`src/rtl/spi_pkg.sv`:
```
// Shared SPI definitions: frame-engine state type, SPI mode constants and
// the ADS1256 opcodes used by the routine controller.
package spi_pkg;

  typedef enum logic [2:0] {
    ST_IDLE,
    ST_WAIT_DRDY,
    ST_CS_SETUP,
    ST_SCLK_HIGH,
    ST_SCLK_LOW,
    ST_GAP,
    ST_CS_HOLD,
    ST_DONE
  } spi_frame_state_t;

  // SPI mode 1: clock idles low, data launched on the rising edge and
  // captured on the falling edge.
  localparam logic SPI_CPOL = 1'b0;
  localparam logic SPI_CPHA = 1'b1;

  // ADS1256 command opcodes.
  localparam logic [7:0] ADS_RDATA   = 8'h01;
  localparam logic [7:0] ADS_RDATAC  = 8'h03;
  localparam logic [7:0] ADS_SDATAC  = 8'h0F;
  localparam logic [7:0] ADS_SELFCAL = 8'hF0;

endpackage

```
`src/rtl/spi_sclk_timer.sv`:
```
// Down-counter shared by every timed state of the frame engine. A load sets
// the phase length; expire_o is high during the last cycle of that phase.
module spi_sclk_timer #(
  parameter int CNT_W = 8
) (
  input  logic             clock_i,
  input  logic             reset_L_i,
  input  logic             load_i,
  input  logic [CNT_W-1:0] load_val_i,
  output logic             expire_o
);

  logic [CNT_W-1:0] r_cnt;

  // Load a new phase length or count the current one down to zero.
  always_ff @(posedge clock_i or negedge reset_L_i) begin
    if (!reset_L_i) begin
      r_cnt <= '0;
    end else if (load_i) begin
      r_cnt <= load_val_i;
    end else if (r_cnt != '0) begin
      r_cnt <= r_cnt - 1'b1;
    end
  end

  assign expire_o = (r_cnt == CNT_W'(1));

endmodule

```
`src/rtl/spi_frame_master.sv`:
```
// SPI mode-1 frame master for the ADS1256: 1..MAX_BYTES bytes per frame,
// programmable SCLK half period, optional DRDY_L gate and an optional idle
// gap after a chosen byte.
// Optional feature macro: SPI_FRAME_DRDY_SYNC_EN (2-flop DRDY_L synchronizer).
// Pin outputs are registered from the current state, so each pin follows the
// state register by one clock; abort overrides this and idles the pins on the
// very edge that accepts it.
module spi_frame_master
  import spi_pkg::*;
#(
  parameter int MAX_BYTES = 4,
  parameter int DIV_W     = 8,
  parameter int GAP_W     = 8,
  parameter int BCNT_W    = $clog2(MAX_BYTES) + 1
) (
  input  logic                   clock_i,
  input  logic                   reset_L_i,
  input  logic                   start_i,
  input  logic                   abort_i,
  input  logic [BCNT_W-1:0]      n_bytes_i,
  input  logic [8*MAX_BYTES-1:0] tx_data_i,
  input  logic [DIV_W-1:0]       half_period_i,
  input  logic [BCNT_W-1:0]      gap_after_i,
  input  logic [GAP_W-1:0]       gap_cycles_i,
  input  logic                   wait_drdy_i,
  output logic                   busy_o,
  output logic                   done_o,
  output logic [8*MAX_BYTES-1:0] rx_data_o,
  input  logic                   MISO_i,
  input  logic                   DRDY_L_i,
  output logic                   MOSI_o,
  output logic                   SCLK_o,
  output logic                   CS_L_o
);

  localparam int CNT_W = (DIV_W > GAP_W) ? DIV_W : GAP_W;
  localparam int FW    = 8 * MAX_BYTES;

  spi_frame_state_t r_state, w_state_next;

  logic [BCNT_W-1:0] r_n, r_gap_after, r_byte;
  logic [2:0]        r_bit;
  logic [DIV_W-1:0]  r_h;
  logic [GAP_W-1:0]  r_g;
  logic [FW-1:0]     r_tx, r_rx;
  logic              r_sclk, r_cs_l, r_mosi, r_busy, r_done;

  logic              w_load, w_expire, w_accept, w_abort, w_drdy_l, w_bit_end;
  logic [CNT_W-1:0]  w_load_val;
  logic [BCNT_W-1:0] w_n_in, w_byte_inc;
  logic [DIV_W-1:0]  w_h_in;

  assign w_n_in     = (n_bytes_i > BCNT_W'(MAX_BYTES)) ? BCNT_W'(MAX_BYTES) : n_bytes_i;
  assign w_h_in     = (half_period_i == '0) ? DIV_W'(1) : half_period_i;
  assign w_byte_inc = r_byte + 1'b1;
  assign w_accept   = (r_state == ST_IDLE) && start_i;
  assign w_abort    = (r_state != ST_IDLE) && abort_i;
  assign w_bit_end  = (r_state == ST_SCLK_LOW) && w_expire && !w_abort;

`ifdef SPI_FRAME_DRDY_SYNC_EN
  logic [1:0] r_drdy_sync;

  // Two-flop synchronizer for the asynchronous DRDY_L pin (idles high).
  always_ff @(posedge clock_i or negedge reset_L_i) begin
    if (!reset_L_i) begin
      r_drdy_sync <= 2'b11;
    end else begin
      r_drdy_sync <= {r_drdy_sync[0], DRDY_L_i};
    end
  end

  assign w_drdy_l = r_drdy_sync[1];
`else
  assign w_drdy_l = DRDY_L_i;
`endif

  spi_sclk_timer #(
    .CNT_W(CNT_W)
  ) u_timer (
    .clock_i   (clock_i),
    .reset_L_i (reset_L_i),
    .load_i    (w_load),
    .load_val_i(w_load_val),
    .expire_o  (w_expire)
  );

  // State register.
  always_ff @(posedge clock_i or negedge reset_L_i) begin
    if (!reset_L_i) begin
      r_state <= ST_IDLE;
    end else begin
      r_state <= w_state_next;
    end
  end

  // Next-state logic and timer reloads; every timed state loads its length
  // on the edge that enters it.
  always_comb begin
    w_state_next = r_state;
    w_load       = 1'b0;
    w_load_val   = CNT_W'(r_h);
    case (r_state)
      ST_IDLE: begin
        if (start_i) begin
          if (w_n_in == '0) begin
            w_state_next = ST_DONE;
          end else if (wait_drdy_i) begin
            w_state_next = ST_WAIT_DRDY;
          end else begin
            w_state_next = ST_CS_SETUP;
            w_load       = 1'b1;
            w_load_val   = CNT_W'(w_h_in);
          end
        end
      end
      ST_WAIT_DRDY: begin
        if (!w_drdy_l) begin
          w_state_next = ST_CS_SETUP;
          w_load       = 1'b1;
        end
      end
      ST_CS_SETUP, ST_GAP: begin
        if (w_expire) begin
          w_state_next = ST_SCLK_HIGH;
          w_load       = 1'b1;
        end
      end
      ST_SCLK_HIGH: begin
        if (w_expire) begin
          w_state_next = ST_SCLK_LOW;
          w_load       = 1'b1;
        end
      end
      ST_SCLK_LOW: begin
        if (w_expire) begin
          w_load = 1'b1;
          if (r_bit == 3'd7 && w_byte_inc == r_n) begin
            w_state_next = ST_CS_HOLD;
          end else if (r_bit == 3'd7 && w_byte_inc == r_gap_after && r_g != '0) begin
            w_state_next = ST_GAP;
            w_load_val   = CNT_W'(r_g);
          end else begin
            w_state_next = ST_SCLK_HIGH;
          end
        end
      end
      ST_CS_HOLD: begin
        if (w_expire) begin
          w_state_next = ST_DONE;
        end
      end
      ST_DONE: begin
        w_state_next = ST_IDLE;
      end
      default: begin
        w_state_next = ST_IDLE;
      end
    endcase
    if (w_abort) begin
      w_state_next = ST_IDLE;
      w_load       = 1'b0;
    end
  end

  // Pin and status registers; SCLK edges are detected from r_sclk so MOSI
  // launches on the rising edge and MISO is captured on the falling edge.
  always_ff @(posedge clock_i or negedge reset_L_i) begin
    if (!reset_L_i) begin
      r_cs_l <= 1'b1;
      r_sclk <= SPI_CPOL;
      r_mosi <= 1'b0;
      r_busy <= 1'b0;
      r_done <= 1'b0;
      r_rx   <= '0;
    end else if (w_abort) begin
      r_cs_l <= 1'b1;
      r_sclk <= SPI_CPOL;
      r_busy <= 1'b0;
      r_done <= 1'b0;
    end else begin
      r_cs_l <= !(r_state inside {ST_CS_SETUP, ST_SCLK_HIGH, ST_SCLK_LOW, ST_GAP, ST_CS_HOLD});
      r_sclk <= SPI_CPOL ^ (r_state == ST_SCLK_HIGH);
      r_done <= (r_state == ST_DONE);
      if (w_accept) begin
        r_busy <= 1'b1;
      end else if (r_state == ST_DONE) begin
        r_busy <= 1'b0;
      end
      if (r_state == ST_SCLK_HIGH && !r_sclk) begin
        r_mosi <= r_tx[FW-1];
      end
      if (w_accept) begin
        r_rx <= '0;
      end else if (r_state == ST_SCLK_LOW && r_sclk) begin
        r_rx <= {r_rx[FW-2:0], MISO_i};
      end
    end
  end

  // Frame parameters captured at start, plus the bit/byte position counters.
  always_ff @(posedge clock_i or negedge reset_L_i) begin
    if (!reset_L_i) begin
      r_n         <= '0;
      r_gap_after <= '0;
      r_byte      <= '0;
      r_bit       <= '0;
      r_h         <= DIV_W'(1);
      r_g         <= '0;
      r_tx        <= '0;
    end else if (w_accept) begin
      r_n         <= w_n_in;
      r_gap_after <= gap_after_i;
      r_byte      <= '0;
      r_bit       <= '0;
      r_h         <= w_h_in;
      r_g         <= gap_cycles_i;
      r_tx        <= tx_data_i;
    end else if (w_bit_end) begin
      r_bit <= r_bit + 3'd1;
      r_tx  <= {r_tx[FW-2:0], 1'b0};
      if (r_bit == 3'd7) begin
        r_byte <= w_byte_inc;
      end
    end
  end

  assign busy_o    = r_busy;
  assign done_o    = r_done;
  assign rx_data_o = r_rx;
  assign MOSI_o    = r_mosi;
  assign SCLK_o    = r_sclk;
  assign CS_L_o    = r_cs_l;

endmodule

```
`config.mk`:
```
export PLATFORM = ihp-sg13g2
export DESIGN_NAME = spi_frame_master
export DESIGN_NICKNAME = d
export VERILOG_FILES = /design/src/rtl/spi_pkg.sv /design/src/rtl/spi_sclk_timer.sv /design/src/rtl/spi_frame_master.sv
export SDC_FILE = /design/constraint.sdc
export NUM_CORES = 1
export LEC_CHECK = 0
export ABC_AREA = 1
export BUFFER_PORTS_ARGS = -buffer_cell sg13g2_buf_1
export CORE_MARGIN = 20
export CORE_UTILIZATION = 59
export DETAILED_ROUTE_END_ITERATION = 10
export PLACE_DENSITY = 0.95
export SYNTH_ARGS = -nofsm -noshare
export SYNTH_HDL_FRONTEND = slang
export SYNTH_SLANG_ARGS = --single-unit
```
`constraint.sdc`:
```
create_clock -name clock_i -period 2.26 [get_ports clock_i]
set_input_delay 0.113 -clock clock_i [delete_from_list [all_inputs] [get_ports clock_i]]
set_output_delay 0.113 -clock clock_i [all_outputs]
set_load 0.05 [all_outputs]
```
`ihp-sg13g2_excerpts/config.mk`:
```
# From ihp-sg13g2/config.mk (excerpt)
# A value set with ?= is a default, which the design's own settings replace.
export DONT_USE_CELLS += \
sg13g2_lgcp_1 \
sg13g2_sighold \
sg13g2_slgcp_1 \
sg13g2_dfrbp_2
export CORE_MARGIN ?= 17.5
export PLACE_DENSITY ?= 0.65
export MIN_ROUTING_LAYER    ?= Metal2
export MAX_ROUTING_LAYER    ?= Metal5
```
`ihp-sg13g2_excerpts/tech.lef`:
```
# From ihp-sg13g2/lef/sg13g2_tech.lef (excerpt)
LAYER Metal1
  TYPE ROUTING ;
  DIRECTION HORIZONTAL ;
  PITCH 0.42 ;
  WIDTH 0.16 ;
END Metal1
LAYER Metal2
  TYPE ROUTING ;
  DIRECTION VERTICAL ;
  PITCH 0.48 ;
  WIDTH 0.20 ;
END Metal2
LAYER Metal3
  TYPE ROUTING ;
  DIRECTION HORIZONTAL ;
  PITCH 0.42 ;
  WIDTH 0.20 ;
END Metal3
LAYER Metal4
  TYPE ROUTING ;
  DIRECTION VERTICAL ;
  PITCH 0.48 ;
  WIDTH 0.20 ;
END Metal4
LAYER Metal5
  TYPE ROUTING ;
  DIRECTION HORIZONTAL ;
  PITCH 0.42 ;
  WIDTH 0.20 ;
END Metal5
# From ihp-sg13g2/lef/sg13g2_stdcell.lef (excerpt)
SITE CoreSite
  CLASS CORE ;
  SIZE 0.48 BY 3.78 ;
END CoreSite
```
`ihp-sg13g2_excerpts/setRC.tcl`:
```
# From ihp-sg13g2/setRC.tcl (excerpt)
# kohm/um and pF/um, for estimates until the routed wires are extracted.
set_layer_rc -layer Metal2 -resistance 2.53519E-03 -capacitance 1.69121E-04
set_layer_rc -layer Metal3 -resistance 1.54329E-03 -capacitance 1.82832E-04
set_layer_rc -layer Metal4 -resistance 6.31424E-04 -capacitance 1.66454E-04
set_layer_rc -layer Metal5 -resistance 6.84051E-04 -capacitance 8.57431E-05
set_wire_rc -signal -resistance 2.07259E-03 -capacitance 1.73072E-04
set_wire_rc -clock -resistance 2.48603E-03 -capacitance 1.44812E-04
```
`ihp-sg13g2_excerpts/cells.lib`:
```
/* An excerpt, not the whole library; the values are those that the flow read. It holds, for a
   selection of cell families, the type with the most instances after synthesis of run 1. Some cells
   of the worst setup path after layout of run 1 are included. Delay tables are given for some arcs
   of that path. Further tables are examples, with their first few index points only. Everything
   else is left out. */
/* ihp-sg13g2/lib/sg13g2_stdcell_typ_1p20V_25C.lib */
library (sg13g2_stdcell_typ_1p20V_25C) {
  delay_model : table_lookup;
  capacitive_load_unit (1,pf);
  leakage_power_unit : "1pW";
  time_unit : "1ns";
  voltage_unit : "1V";
  input_threshold_pct_fall : 50;
  input_threshold_pct_rise : 50;
  nom_temperature : 25;
  nom_voltage : 1.2;
  output_threshold_pct_fall : 50;
  output_threshold_pct_rise : 50;
  slew_lower_threshold_pct_fall : 20;
  slew_lower_threshold_pct_rise : 20;
  slew_upper_threshold_pct_fall : 80;
  slew_upper_threshold_pct_rise : 80;
  operating_conditions (sg13g2_stdcell_typ_1p20V_25C) {
    process : 1;
    temperature : 25;
    voltage : 1.2;
  }
  power_lut_template (POWER_7x7ds1) {
    variable_1 : input_transition_time;
    variable_2 : total_output_net_capacitance;
  }
  lu_table_template (TIMING_DELAY_7x7ds1) {
    variable_1 : input_net_transition;
    variable_2 : total_output_net_capacitance;
  }
  power_lut_template (passive_POWER_7x1ds1) {
    variable_1 : input_transition_time;
  }
  cell (sg13g2_dfrbpq_1) {
    area : 48.9888;
    cell_leakage_power : 510.516;
    pin (Q) {
      direction : "output";
      function : "IQ";
    }
    pin (CLK) {
      direction : "input";
      capacitance : 0.00276968;
      internal_power () {
        rise_power (passive_POWER_7x1ds1) {
          index_1 ("0.0186, 0.0966, 0.174");
          values ( \
            "0.0110468, 0.0106605, 0.0106869" \
          );
        }
      }
    }
    pin (D) {
      direction : "input";
      capacitance : 0.00141962;
    }
    pin (RESET_B) {
      direction : "input";
      capacitance : 0.00508666;
    }
    ff (IQ,IQN) {
      clear : "RESET_B'";
      clocked_on : "CLK";
      next_state : "D";
    }
  }
  cell (sg13g2_inv_1) {
    area : 5.4432;
    cell_leakage_power : 63.0032;
    pin (Y) {
      direction : "output";
      function : "!(A)";
    }
    pin (A) {
      direction : "input";
      capacitance : 0.00286745;
    }
  }
  cell (sg13g2_nand2_2) {
    area : 10.8864;
    pin (Y) {
      direction : "output";
      function : "!(A*B)";
      timing () {
        related_pin : "A";
        timing_sense : negative_unate;
        timing_type : combinational;
        cell_fall (TIMING_DELAY_7x7ds1) {
          index_1 ("0.0186, 0.0966, 0.174, 0.3294, 0.6408, 1.263, 2.5074");
          index_2 ("0.001, 0.0468, 0.078, 0.1296, 0.216, 0.36, 0.6");
          values ( \
            "0.027759, 0.128487, 0.194985, 0.3049, 0.488909, 0.795165, 1.30555", \
            "0.0486642, 0.169885, 0.237191, 0.347275, 0.531201, 0.837848, 1.34838", \
            "0.0604594, 0.205843, 0.277278, 0.388975, 0.572965, 0.879277, 1.39052", \
            "0.0763355, 0.262417, 0.345925, 0.467489, 0.655471, 0.962134, 1.4726", \
            "0.099341, 0.346731, 0.452737, 0.598365, 0.809961, 1.12933, 1.64114", \
            "0.131764, 0.467953, 0.607116, 0.796369, 1.05556, 1.42464, 1.97195", \
            "0.178595, 0.631576, 0.82412, 1.07624, 1.41814, 1.88283, 2.53313" \
          );
        }
      }
    }
    pin (A) {
      direction : "input";
      capacitance : 0.00559162;
    }
    pin (B) {
      direction : "input";
      capacitance : 0.00571313;
    }
  }
  cell (sg13g2_nor2_1) {
    area : 7.2576;
    cell_leakage_power : 82.9235;
    pin (Y) {
      direction : "output";
      function : "!(A+B)";
      timing () {
        related_pin : "B";
        timing_sense : negative_unate;
        timing_type : combinational;
        cell_fall (TIMING_DELAY_7x7ds1) {
          index_1 ("0.0186, 0.0966, 0.174, 0.3294, 0.6408, 1.263, 2.5074");
          index_2 ("0.001, 0.0234, 0.039, 0.0648, 0.108, 0.18, 0.3");
          values ( \
            "0.0219387, 0.0737406, 0.108211, 0.165142, 0.260506, 0.419373, 0.68405", \
            "0.0431965, 0.119781, 0.157191, 0.215366, 0.310773, 0.469518, 0.734276", \
            "0.0545436, 0.154157, 0.198188, 0.261703, 0.359724, 0.518755, 0.783124", \
            "0.0688692, 0.205559, 0.262306, 0.339533, 0.449556, 0.615191, 0.880689", \
            "0.0873237, 0.280785, 0.358076, 0.459941, 0.597672, 0.790102, 1.0737", \
            "0.10902, 0.384406, 0.495475, 0.63532, 0.822689, 1.06863, 1.40788", \
            "0.131103, 0.515321, 0.67762, 0.882984, 1.14255, 1.48329, 1.92656" \
          );
        }
      }
      internal_power () {
        related_pin : "B";
        rise_power (POWER_7x7ds1) {
          index_1 ("0.0186, 0.0966, 0.174");
          index_2 ("0.001, 0.0234");
          values ( \
            "0.00214703, 0.00254861", \
            "0.00206685, 0.00230515", \
            "0.00221496, 0.00228389" \
          );
        }
      }
    }
    pin (A) {
      direction : "input";
      capacitance : 0.00304068;
    }
    pin (B) {
      direction : "input";
      capacitance : 0.00291906;
    }
  }
}
```
# == Use of the excerpt's cells after synthesis of run 1 ==
# synth_cells_by_type
cell_type,n,total_area_um2
dfrbpq_1,108,5290.8
inv_1,93,506.2
nor2_1,77,558.8
nand2_2,2,21.8
types not in the excerpt (23),335,3132.3
all cells,615,9509.9

# == Slew, load and delay along the final worst setup path of run 1 ==
# Loads are pin plus wire capacitance. Wire resistance can move a delay away from a plain table lookup.
# layout_launch
kind,reg-to-reg
launch_clock_arrival_ns,0.3371
# layout_path_arcs
cell_type,pins,edges,input_wire_delay_ns,in_slew_ns,output_load_pF,cell_delay_ns
dfrbpq_1,CLK to Q,rise to fall,0.0000,0.0351,0.0336,0.2394
nor3_2,A to Y,fall to rise,0.0004,0.1084,0.0345,0.2490
nand2_2,A to Y,rise to fall,0.0005,0.2481,0.0172,0.1262
inv_1,A to Y,fall to rise,0.0001,0.0963,0.0357,0.1624
buf_1,A to X,rise to rise,0.0008,0.1539,0.0426,0.2185
buf_1,A to X,rise to rise,0.0005,0.1791,0.0310,0.1928
buf_1,A to X,rise to rise,0.0005,0.1327,0.0319,0.1828
nor2_1,B to Y,rise to fall,0.0001,0.1362,0.0075,0.0747
a22oi_1,B1 to Y,fall to rise,0.0001,0.0505,0.0042,0.0890
o21ai_1,B1 to Y,rise to fall,0.0000,0.0795,0.0052,0.0670
# layout_path_end
arrival_time_ns,1.9421
required_ns,2.4782
slack_ns,0.5360

==> results_dict.tcl, run 1 <==
set metrics [dict create \
    status "finished with violations" \
    violations "max-fanout violations" \
    port_buffers 97 \
    syn2layout_area_growth_pct 22.3 \
    grt.overflow.total 0 \
    core_sq_um 15300 \
    setup_viol 0 \
    grt_pass1_vias 5156 \
    initial_core_util_pct 62.1 \
    leakagePower_nw 322 \
    drc 0 \
    fillers 587 \
    power.density_nw_per_um2 530 \
    ys_types 27 \
    clockRootBuffer "buf_4" \
    wl_per_cell_microns 27.8 \
    cp.required_ns 2.48 \
    fanout_violations 1 \
    cp.arrival_ns 1.94 \
    cts_tree "done" \
    globalplace.congestion 0.545 \
    fin_crit_sh_pct 76.3 \
    ys_warn_count 1 \
    cpMaxStageDelayCell "nor3_2" \
    cts_buffers 17 \
    grtUsagemetal2_pct 29.7 \
    cap_violations 0 \
    intPower_w 0.00446 \
    min_path_type "input port to flip-flop" \
    worstPathCellList "nor3_2 > nand2_2 > inv_1 > buf_1 > buf_1 > buf_1 > nor2_1 > a22oi_1 > o21ai_1" \
    crit_type "flip-flop to flip-flop" \
    fin_setup_tns_ns 0 \
    pwr-share-clk_pct 16.3 \
    final_cell_mix "155 x buf_1, 108 x dfrbpq_1, 97 x inv_1" \
    clock_sink_count 108 \
    drtAntennaViolNets 0 \
    die_y_microns 167 \
    clockBufferDepth 2 \
    dp_hpwl_microns 15200 \
    final_common_cell "buf_1" \
    drv_slew 0 \
    antennaDiodeCount 0 \
    ys.flop_type "dfrbpq_1" \
    cts.reportedPaths.clkPinSlew_ns 0.04 \
    syn_nets 676 \
    drt-initial-drc-count 403 \
    cp-start-kind "flip-flop" \
    metal3_usage_pct 14.2 \
    rows 32 \
    p_switching_w 0.00170 \
    crit_path_max_incr_delay_ns 0.25 \
    track_usage_pct 10.9 \
    die_x_microns 167 \
    metal4_usage_pct 1.99 \
    cp_common_cell "buf_1" \
    peakVddDrop_v 0.00762 \
    synth.avg_cell_area_sq_um 15.5 \
    ys_ff_latch 108 \
    p_comb_share_pct 25.9 \
    tap-cell-count 0 \
    worst_setup_path_end_kind "flip-flop" \
    synth_cells 615 \
    tightestPinTransition_ns 0.330 \
    dieArea_sq_um 27900 \
    cp_max_fo 8 \
    htree_levels 4 \
    vias 5400 \
    grt_max_degree 17 \
    finalPower_w 0.00617 \
    slew_headroom_pct 86.8 \
    final_hold_viol_count 0 \
    skew_ns 0.00886 \
    synth_area_sq_um 9510 \
    synth-seq-area-share_pct 55.6 \
    seqPwrFrac_pct 57.8 \
    max_freq_mhz 580 \
    netSwitchingFraction_pct 27.6 \
    cts_setup_buffers 0 \
    drt-total-wl_microns 22600 \
    antenna_found_initial 0 \
    fin_crit_ns 1.72 \
    top_usage_layer "Metal2" \
    rsz0062_at_grt "false" \
    drive_gt1_share_pct 3.08 \
    io_pins 98 \
    nNetsFinal 871 \
    hold_buffers 51 \
    clock_latency_ns 0.35 \
    cts_resized 0 \
    viasPerCell 6.65 \
    grt_pass1_wl_microns 35300 \
    first_pass_iters 4 \
]
-- synth_stat cells, types with 8 or more instances --
master | count | area [sq um]
a22oi_1 | 31 | 336
o21ai_1 | 69 | 626
nor3_1 | 8 | 72.6
xnor2_1 | 8 | 116
nand2_1 | 65 | 472
a221oi_1 | 10 | 145
dfrbpq_1 | 108 | 5290
nand3_1 | 40 | 363
a21oi_1 | 42 | 381
buf_1 | 23 | 167
nor2_1 | 77 | 559
inv_1 | 93 | 506
-- per-stage QoR --
step / hold slack [ns] / util [%] / std cells / instance area (sq um) / setup WS (ns)
after floorplan: 0.169 / - / 615 / 9510 / 1.02
after global placement: 0.285 / 67.6 / 739 / 10400 / 0.744
after detailed placement: 0.290 / 67.6 / 739 / 10400 / 0.614
after CTS: 0.000630 / 75.8 / 811 / 11600 / 0.601
after global routing: 0.00120 / 75.9 / 812 / 11600 / 0.427
final: 0.00368 / 75.9 / 812 / 11600 / 0.536
-- sequential cells by signal, summed over array words and instances (netlist names) --
name           flops
SCLK_o             1
r_byte             3
r_n                3
r_tx              32
r_g                8
rx_data_o         32
MOSI_o             1
done_o             1
r_h                8
busy_o             1
r_gap_after        3
r_bit              3
r_state            3
CS_L_o             1
u_timer.r_cnt      8
-- worst paths after layout --
check                                          startpoint                   endpoint  slack, ns  cells after the start
worst max-delay path               r_state[1]$_DFFE_PN0P_        r_tx[9]$_DFFE_PN0P_       0.54                      9
worst min-delay path                     half_period_i[0]         r_h[0]$_DFFE_PN1P_      0.004                      4
worst max register to register     r_state[1]$_DFFE_PN0P_        r_tx[9]$_DFFE_PN0P_       0.54                      9
worst min register to register  rx_data_o[31]$_DFFE_PN0P_  rx_data_o[31]$_DFFE_PN0P_       0.31                      2
max in group asynchronous                       reset_L_i       r_tx[29]$_DFFE_PN0P_       1.42                      4
min in group asynchronous                       reset_L_i   rx_data_o[3]$_DFFE_PN0P_       0.11                      1
-- critical path, delay by kind of cell (launching register included) --
kind                   cells  cell delay (ns)
AND/OR/NAND/NOR            3             0.45
flip-flops                 1             0.24
buffers and inverters      4             0.75
AO/OA/AOI/OAI              2             0.16
-- layout make-up --
class                           instances  area [sq um]  share of cell area, %
Multi-Input combinational cell        380          3420                   29.4
Inverter                               96           532                   4.57
Sequential cell                       108          5290                   45.5
Clock buffer                           17           392                   3.37
Clock inverter                          4          21.8                  0.187
Timing Repair Buffer                  207          1970                   17.0
-- power groups by stage --
stage	sequential [W]	clock, W	combinational (W)
after floorplan	0.00354	0	0.00106
after CTS	0.00355	0.000986	0.00149
after global placement	0.00355	0	0.00133
after global routing	0.00360	0.00108	0.00175
final	0.00357	0.00100	0.00160
after detailed placement	0.00357	0	0.00142
-- logic make-up (layout without fill, tap and decap cells) --
group                  after synthesis  after routing  synth area share [%]
AO/OA/AOI/OAI                      158            158                  16.5
buffers and inverters              127            324                  8.39
AND/OR/NAND/NOR                    209            209                  17.4
flip-flops                         108            108                  55.6
multiplexers                         3              3                 0.572
XOR/XNOR                            10             10                  1.53
-- layer usage --
layer	up-vias	wire, microns
Metal3	348	8550
Metal2	2541	11600
Metal4	6	2390
Metal5	-	15
Metal1	2505	-
Power figures use the tool's default switching activity.
==> run 2, diff against run 1 <==
--- a/config.mk
+++ b/config.mk
@@ -8,9 +8,9 @@
 export ABC_AREA = 1
 export BUFFER_PORTS_ARGS = -buffer_cell sg13g2_buf_1
 export CORE_MARGIN = 20
-export CORE_UTILIZATION = 59
+export CORE_UTILIZATION = 56
 export DETAILED_ROUTE_END_ITERATION = 10
-export PLACE_DENSITY = 0.95
+export PLACE_DENSITY = 0.92
 export SYNTH_ARGS = -nofsm -noshare
 export SYNTH_HDL_FRONTEND = slang
 export SYNTH_SLANG_ARGS = --single-unit
==> constraint.sdc (replaced) <==
create_clock -name clock_i -period 1.65 [get_ports clock_i]
set_input_delay 0.0825 -clock clock_i [delete_from_list [all_inputs] [get_ports clock_i]]
set_output_delay 0.0825 -clock clock_i [all_outputs]
set_load 0.05 [all_outputs]
==> run 2 against run 1 <==
  * The flow still finishes with violations (max-fanout violations)
  * Register-to-register slack got worse by 0.38 ns
  * Fmax rose by 16%
  * Sequential cell count did not move
  * Hold slack improved by 0.025 ns
  * Routed wire length fell by 11%
  * Sequential power rose by 36%
  * Clock-buffer cell count did not move
  * Design area rose by 1.0%
  * Non-clock buffer count rose by 7
  * Cell count rose by 0.86%
  * First-iteration DRC count fell by 39%
  * Critical path depth fell by 1
==> results_dict.tcl, run 2 (synthesis gave the netlist of run 1 again) <==
set metrics [dict create \
    io_pins 98 \
    dieArea_sq_um 29000 \
    cp.required_ns 1.86 \
    peakVddDrop_v 0.00833 \
    htree_levels 4 \
    viasPerCell 6.10 \
    cts_buffers 17 \
    fin_setup_tns_ns 0 \
    power.density_nw_per_um2 711 \
    drive_gt1_share_pct 4.52 \
    die_y_microns 170 \
    fillers 723 \
    port_buffers 97 \
    place_ws_ns 0.138 \
    globalplace.congestion 0.522 \
    core_sq_um 16200 \
    skew_ns 0.00353 \
    crit_type "flip-flop to flip-flop" \
    slew_headroom_pct 87.0 \
    grt_pass1_vias 4969 \
    nNetsFinal 878 \
    drtAntennaViolNets 0 \
    cts_tree "done" \
    fanout_violations 1 \
    antenna_found_initial 0 \
    drt-total-wl_microns 20200 \
    grt_pass1_wl_microns 32100 \
    cp_max_fo 8 \
    leakagePower_nw 356 \
    vias 4992 \
    worstPathCellList "nor3_2 > nand2_2 > inv_2 > buf_1 > buf_1 > nor2_1 > a22oi_1 > o21ai_1" \
    cp.buffers_inverters 3 \
    rsz0062_at_grt "false" \
    cap_violations 0 \
    crit_path_max_incr_delay_ns 0.25 \
    cpMaxStageDelayCell "nor3_2" \
    max_freq_mhz 670 \
    wl_per_cell_microns 24.7 \
    drt-initial-drc-count 246 \
    clockRootBuffer "buf_4" \
    die_x_microns 170 \
    final_common_cell "buf_1" \
    fin_crit_sh_pct 90.5 \
    critPathTopFamily "simple AND/OR/NAND/NOR gates" \
    cp.arrival_ns 1.70 \
    fin_crit_ns 1.49 \
    violations "max-fanout violations" \
    dp_hpwl_microns 15000 \
    clock_sink_count 108 \
    clock_latency_ns 0.33 \
    final_cell_mix "150 x buf_1, 108 x dfrbpq_1, 95 x inv_1" \
    cts_setup_buffers 0 \
    status "finished with violations" \
    min_path_type "input port to flip-flop" \
    antennaDiodeCount 0 \
    setup_viol 0 \
    drc 0 \
    cts.reportedPaths.clkPinSlew_ns 0.04 \
    regToRegSetupSlack_ns 0.16 \
    cp_common_cell "buf_1" \
    track_usage_pct 9.53 \
    initial_core_util_pct 58.6 \
    fin_ws_ns 0.157 \
    tap-cell-count 0 \
    worst_setup_path_end_kind "flip-flop" \
    first_pass_iters 4 \
    drv_slew 0 \
    grt.overflow.total 0 \
    grt_max_degree 17 \
    cp-start-kind "flip-flop" \
    syn2layout_area_growth_pct 23.5 \
    clockBufferDepth 2 \
    holdWs_ns 0.0288 \
    final_hold_viol_count 0 \
    tightestPinTransition_ns 0.325 \
    rows 33 \
]
## run 2: cell count changes in the layout (fill, tap and decap cells not counted)
cell / delta
buf_2: +8
buf_1: -5
dlygate4sd3_1: +3
inv_1: -2
inv_2: +2
buf_8: +1
nor2_1: -1
nor2_2: +1
## run 2: path summary, 6_finish.rpt
kind / startpoint / to / cells past startpoint
max in group asynchronous: reset_L_i / r_tx[17]$_DFFE_PN0P_ / 3
min in group asynchronous: reset_L_i / r_tx[31]$_DFFE_PN0P_ / 1
max: r_state[0]$_DFFE_PN0P_ / r_tx[26]$_DFFE_PN0P_ / 8
min reg2reg: rx_data_o[31]$_DFFE_PN0P_ / rx_data_o[31]$_DFFE_PN0P_ / 2
min: tx_data_i[2] / r_tx[2]$_DFFE_PN0P_ / 5
max reg2reg: r_state[0]$_DFFE_PN0P_ / r_tx[26]$_DFFE_PN0P_ / 8
## run 2: repair_timing
| action | in CTS | in global routing |
|---|---|---|
| setup endpoints to repair | 0 | 20 |
| hold endpoints to repair | 56 | 0 |
| gates resized for setup | 0 | 3 |
| hold buffers | 55 | 0 |
## run 2: layout make-up
class                           count  area (sq um)  share of cell area, %
Clock buffer                       17           392                   3.34
Timing Repair Buffer              214          2080                   17.7
Clock inverter                      4          21.8                  0.185
Inverter                           96           535                   4.56
Sequential cell                   108          5290                   45.0
Multi-Input combinational cell    380          3430                   29.2
## run 2: metal layers
layer   share of wire (%)  GRT usage [%]  wire length [microns]  up-vias
Metal4                5.2          0.349                   1060        4
Metal2                 55           26.2                  11100     2294
Metal1                  -              -                      -     2506
Metal5               0.11              0                     23        -
Metal3                 40           13.2                   8030      188
## run 2: worst register-to-register path: stages (launching register included)
cell      delay (ns)
dfrbpq_1        0.24
nor3_2          0.25
nand2_2         0.16
inv_2           0.15
buf_1           0.17
buf_1           0.17
nor2_1          0.08
a22oi_1         0.10
o21ai_1         0.06
## run 2: where the power goes
part | internal, W | total, W | switching [W]
registers | 0.00463 | 0.00486 | 0.000232
clock network | 0.000738 | 0.00135 | 0.000613
logic | 0.000776 | 0.00214 | 0.00137
total | 0.00614 | 0.00835 | 0.00221
## run 2: stage by stage
step | total power, W | util [%] | instance area, sq um | cells
finish | 0.00835 | 72.4 | 11700 | 819
global route | 0.00876 | 72.4 | 11700 | 819
CTS | 0.00833 | 72.4 | 11700 | 819
detailed placement | 0.00688 | 64.3 | 10400 | 743
global placement | 0.00674 | 64.2 | 10400 | 741
floorplan | 0.00629 | - | 9510 | 615
==> run 3, diff against run 2 <==
--- a/config.mk
+++ b/config.mk
@@ -8,9 +8,10 @@
 export ABC_AREA = 1
 export BUFFER_PORTS_ARGS = -buffer_cell sg13g2_buf_1
 export CORE_MARGIN = 20
-export CORE_UTILIZATION = 56
+export CORE_UTILIZATION = 57
+export CTS_BUF_LIST = sg13g2_buf_8
 export DETAILED_ROUTE_END_ITERATION = 10
-export PLACE_DENSITY = 0.92
+export PLACE_DENSITY = 0.93
 export SYNTH_ARGS = -nofsm -noshare
 export SYNTH_HDL_FRONTEND = slang
 export SYNTH_SLANG_ARGS = --single-unit
==> run 3 against run 2 <==
  * The run still ends with max-fanout violations unresolved
  * Sequential power about the same
  * Clock-buffer cell count did not move
  * Combinational power fell by 5%
  * Sequential share of layout area is 3.6 points higher
  * Global-route usage shrank 0.17 points
  * Routed wire length down 5.2%
  * First-iteration DRC count up 21%
  * Sequential cell count did not move
  * Cell count down 5.9%
  * Via count shrank 4.2%
  * Hold slack worse by 0.0050 ns
==> results_dict.tcl, run 3 (synthesis gave the netlist of run 1 again) <==
set metrics [dict create \
    fanout_violations 1 \
    first_pass_iters 4 \
    cpMaxStageDelayCell "dfrbpq_1" \
    final_cell_mix "161 x buf_1, 108 x dfrbpq_1, 97 x inv_1" \
    final_common_cell "buf_1" \
    clockRootBuffer "buf_8" \
    utilization_pct 67.8 \
    final_hold_viol_count 0 \
    drt-total-wl_microns 19200 \
    power.density_nw_per_um2 760 \
    antenna_found_initial 0 \
    instances_no_fill 771 \
    viasPerCell 6.20 \
    fin_crit_sh_pct 93.0 \
    cp.arrival_ns 1.64 \
    cp-start-kind "flip-flop" \
    clockBufferDepth 2 \
    slew_headroom_pct 86.0 \
    track_usage_pct 9.37 \
    clock_sink_count 108 \
    syn2layout_area_growth_pct 14.4 \
    grt_max_degree 17 \
    min_path_type "input port to flip-flop" \
    drt-initial-drc-count 298 \
    drc 0 \
    peakVddDrop_v 0.00932 \
    fillers 753 \
    cp.buffers_inverters 3 \
    tap-cell-count 0 \
    hold_buffers 0 \
    die_x_microns 169 \
    grt_pass1_vias 4775 \
    tightestPinTransition_ns 0.351 \
    dieArea_sq_um 28600 \
    regArea_sq_um 5290 \
    drtAntennaViolNets 0 \
    cts_resized 0 \
    nNetsFinal 830 \
    die_y_microns 169 \
    fin_crit_ns 1.53 \
    cts_buffers 17 \
    rows 33 \
    cts.reportedPaths.clkPinSlew_ns 0.03 \
    crit_type "flip-flop to flip-flop" \
    drv_slew 0 \
    globalplace.congestion 0.530 \
    critPathTopFamily "buffers and inverters" \
    max_freq_mhz 652 \
    htree_levels 4 \
    io_pins 98 \
    cp_max_fo 8 \
    core_sq_um 16000 \
    worst_setup_path_end_kind "flip-flop" \
    setup_viol 0 \
    wl_per_cell_microns 24.8 \
    leakagePower_nw 382 \
    violations "max-fanout violations" \
    cap_violations 0 \
    status "finished with violations" \
    grt.overflow.total 0 \
    grt_pass1_wl_microns 30900 \
    clock_latency_ns 0.23 \
    worstPathCellList "nor3_2 > nand2_2 > inv_1 > buf_2 > buf_1 > nor2_1 > a22oi_1 > o21ai_1" \
    vias 4783 \
    antennaDiodeCount 0 \
    multi_input_area_sq_um 3420 \
    crit_path_max_incr_delay_ns 0.25 \
    dp.cells 749 \
    cts_tree "done" \
    initial_core_util_pct 59.3 \
    skew_ns 0.00354 \
    drive_gt1_share_pct 3.89 \
    port_buffers 97 \
    cp.required_ns 1.76 \
    dp_hpwl_microns 15300 \
]
==> run 3: final cells by class <==
class / count / area share [%]
sequential: 108 / 48.6
clock inverter: 4 / 0.200
multi-input combinational: 380 / 31.4
inverter: 96 / 4.89
clock buffer: 17 / 3.69
timing repair buffer: 166 / 11.2
==> run 3: stage by stage <==
step / power (W) / hold WS [ns] / instance area (sq um) / setup TNS [ns] / setup slack [ns]
final: 0.00827 / 0.0238 / 10900 / 0 / 0.116
after global routing: 0.00867 / 0.0159 / 10900 / -0.0132 / -0.0132
after CTS: 0.00825 / 0.0128 / 10900 / 0 / 0.151
after detailed placement: 0.00688 / 0.260 / 10500 / 0 / 0.164
after global placement: 0.00673 / 0.257 / 10500 / 0 / 0.265
after floorplan: 0.00629 / 0.138 / 9510 / 0 / 0.411
==> run 3: worst min-delay path: cells and delay by family <==
family                 cells  cell delay (ns)
buffers and inverters      1             0.05
AO/OA/AOI/OAI              1             0.03
AND/OR/NAND/NOR            1             0.06
==> run 3: what timing repair did <==
item	CTS	global route
endpoints found under the setup margin	0	1
hold endpoints to repair	0	0
setup buffers	0	1
==> run 3: worst paths after layout <==
path	from	end	slack, ns	depth (start not counted)
setup / recovery	r_state[2]$_DFFE_PN0P_	r_tx[27]$_DFFE_PN0P_	0.12	8
hold / removal	gap_cycles_i[4]	r_g[4]$_DFFE_PN0P_	0.02	3
setup reg to reg	r_state[2]$_DFFE_PN0P_	r_tx[27]$_DFFE_PN0P_	0.12	8
hold reg to reg	rx_data_o[31]$_DFFE_PN0P_	rx_data_o[31]$_DFFE_PN0P_	0.31	2
max in group asynchronous	reset_L_i	rx_data_o[5]$_DFFE_PN0P_	0.87	4
min in group asynchronous	reset_L_i	u_timer.r_cnt[3]$_DFFE_PN0P_	0.30	2
==> run 3: layer usage <==
metal	vias to the layer above	wire length [microns]	global-route usage [%]	share of wire [%]
Metal5	-	20	0	0.10
Metal4	4	917	0.224	4.8
Metal3	199	7660	13.1	40
Metal2	2150	10600	25.7	55
Metal1	2430	-	-	-
==> run 3: power by group <==
part           internal, W  switching [W]
Clock             0.000758       0.000609
Combinational     0.000700        0.00134
Sequential         0.00463       0.000226
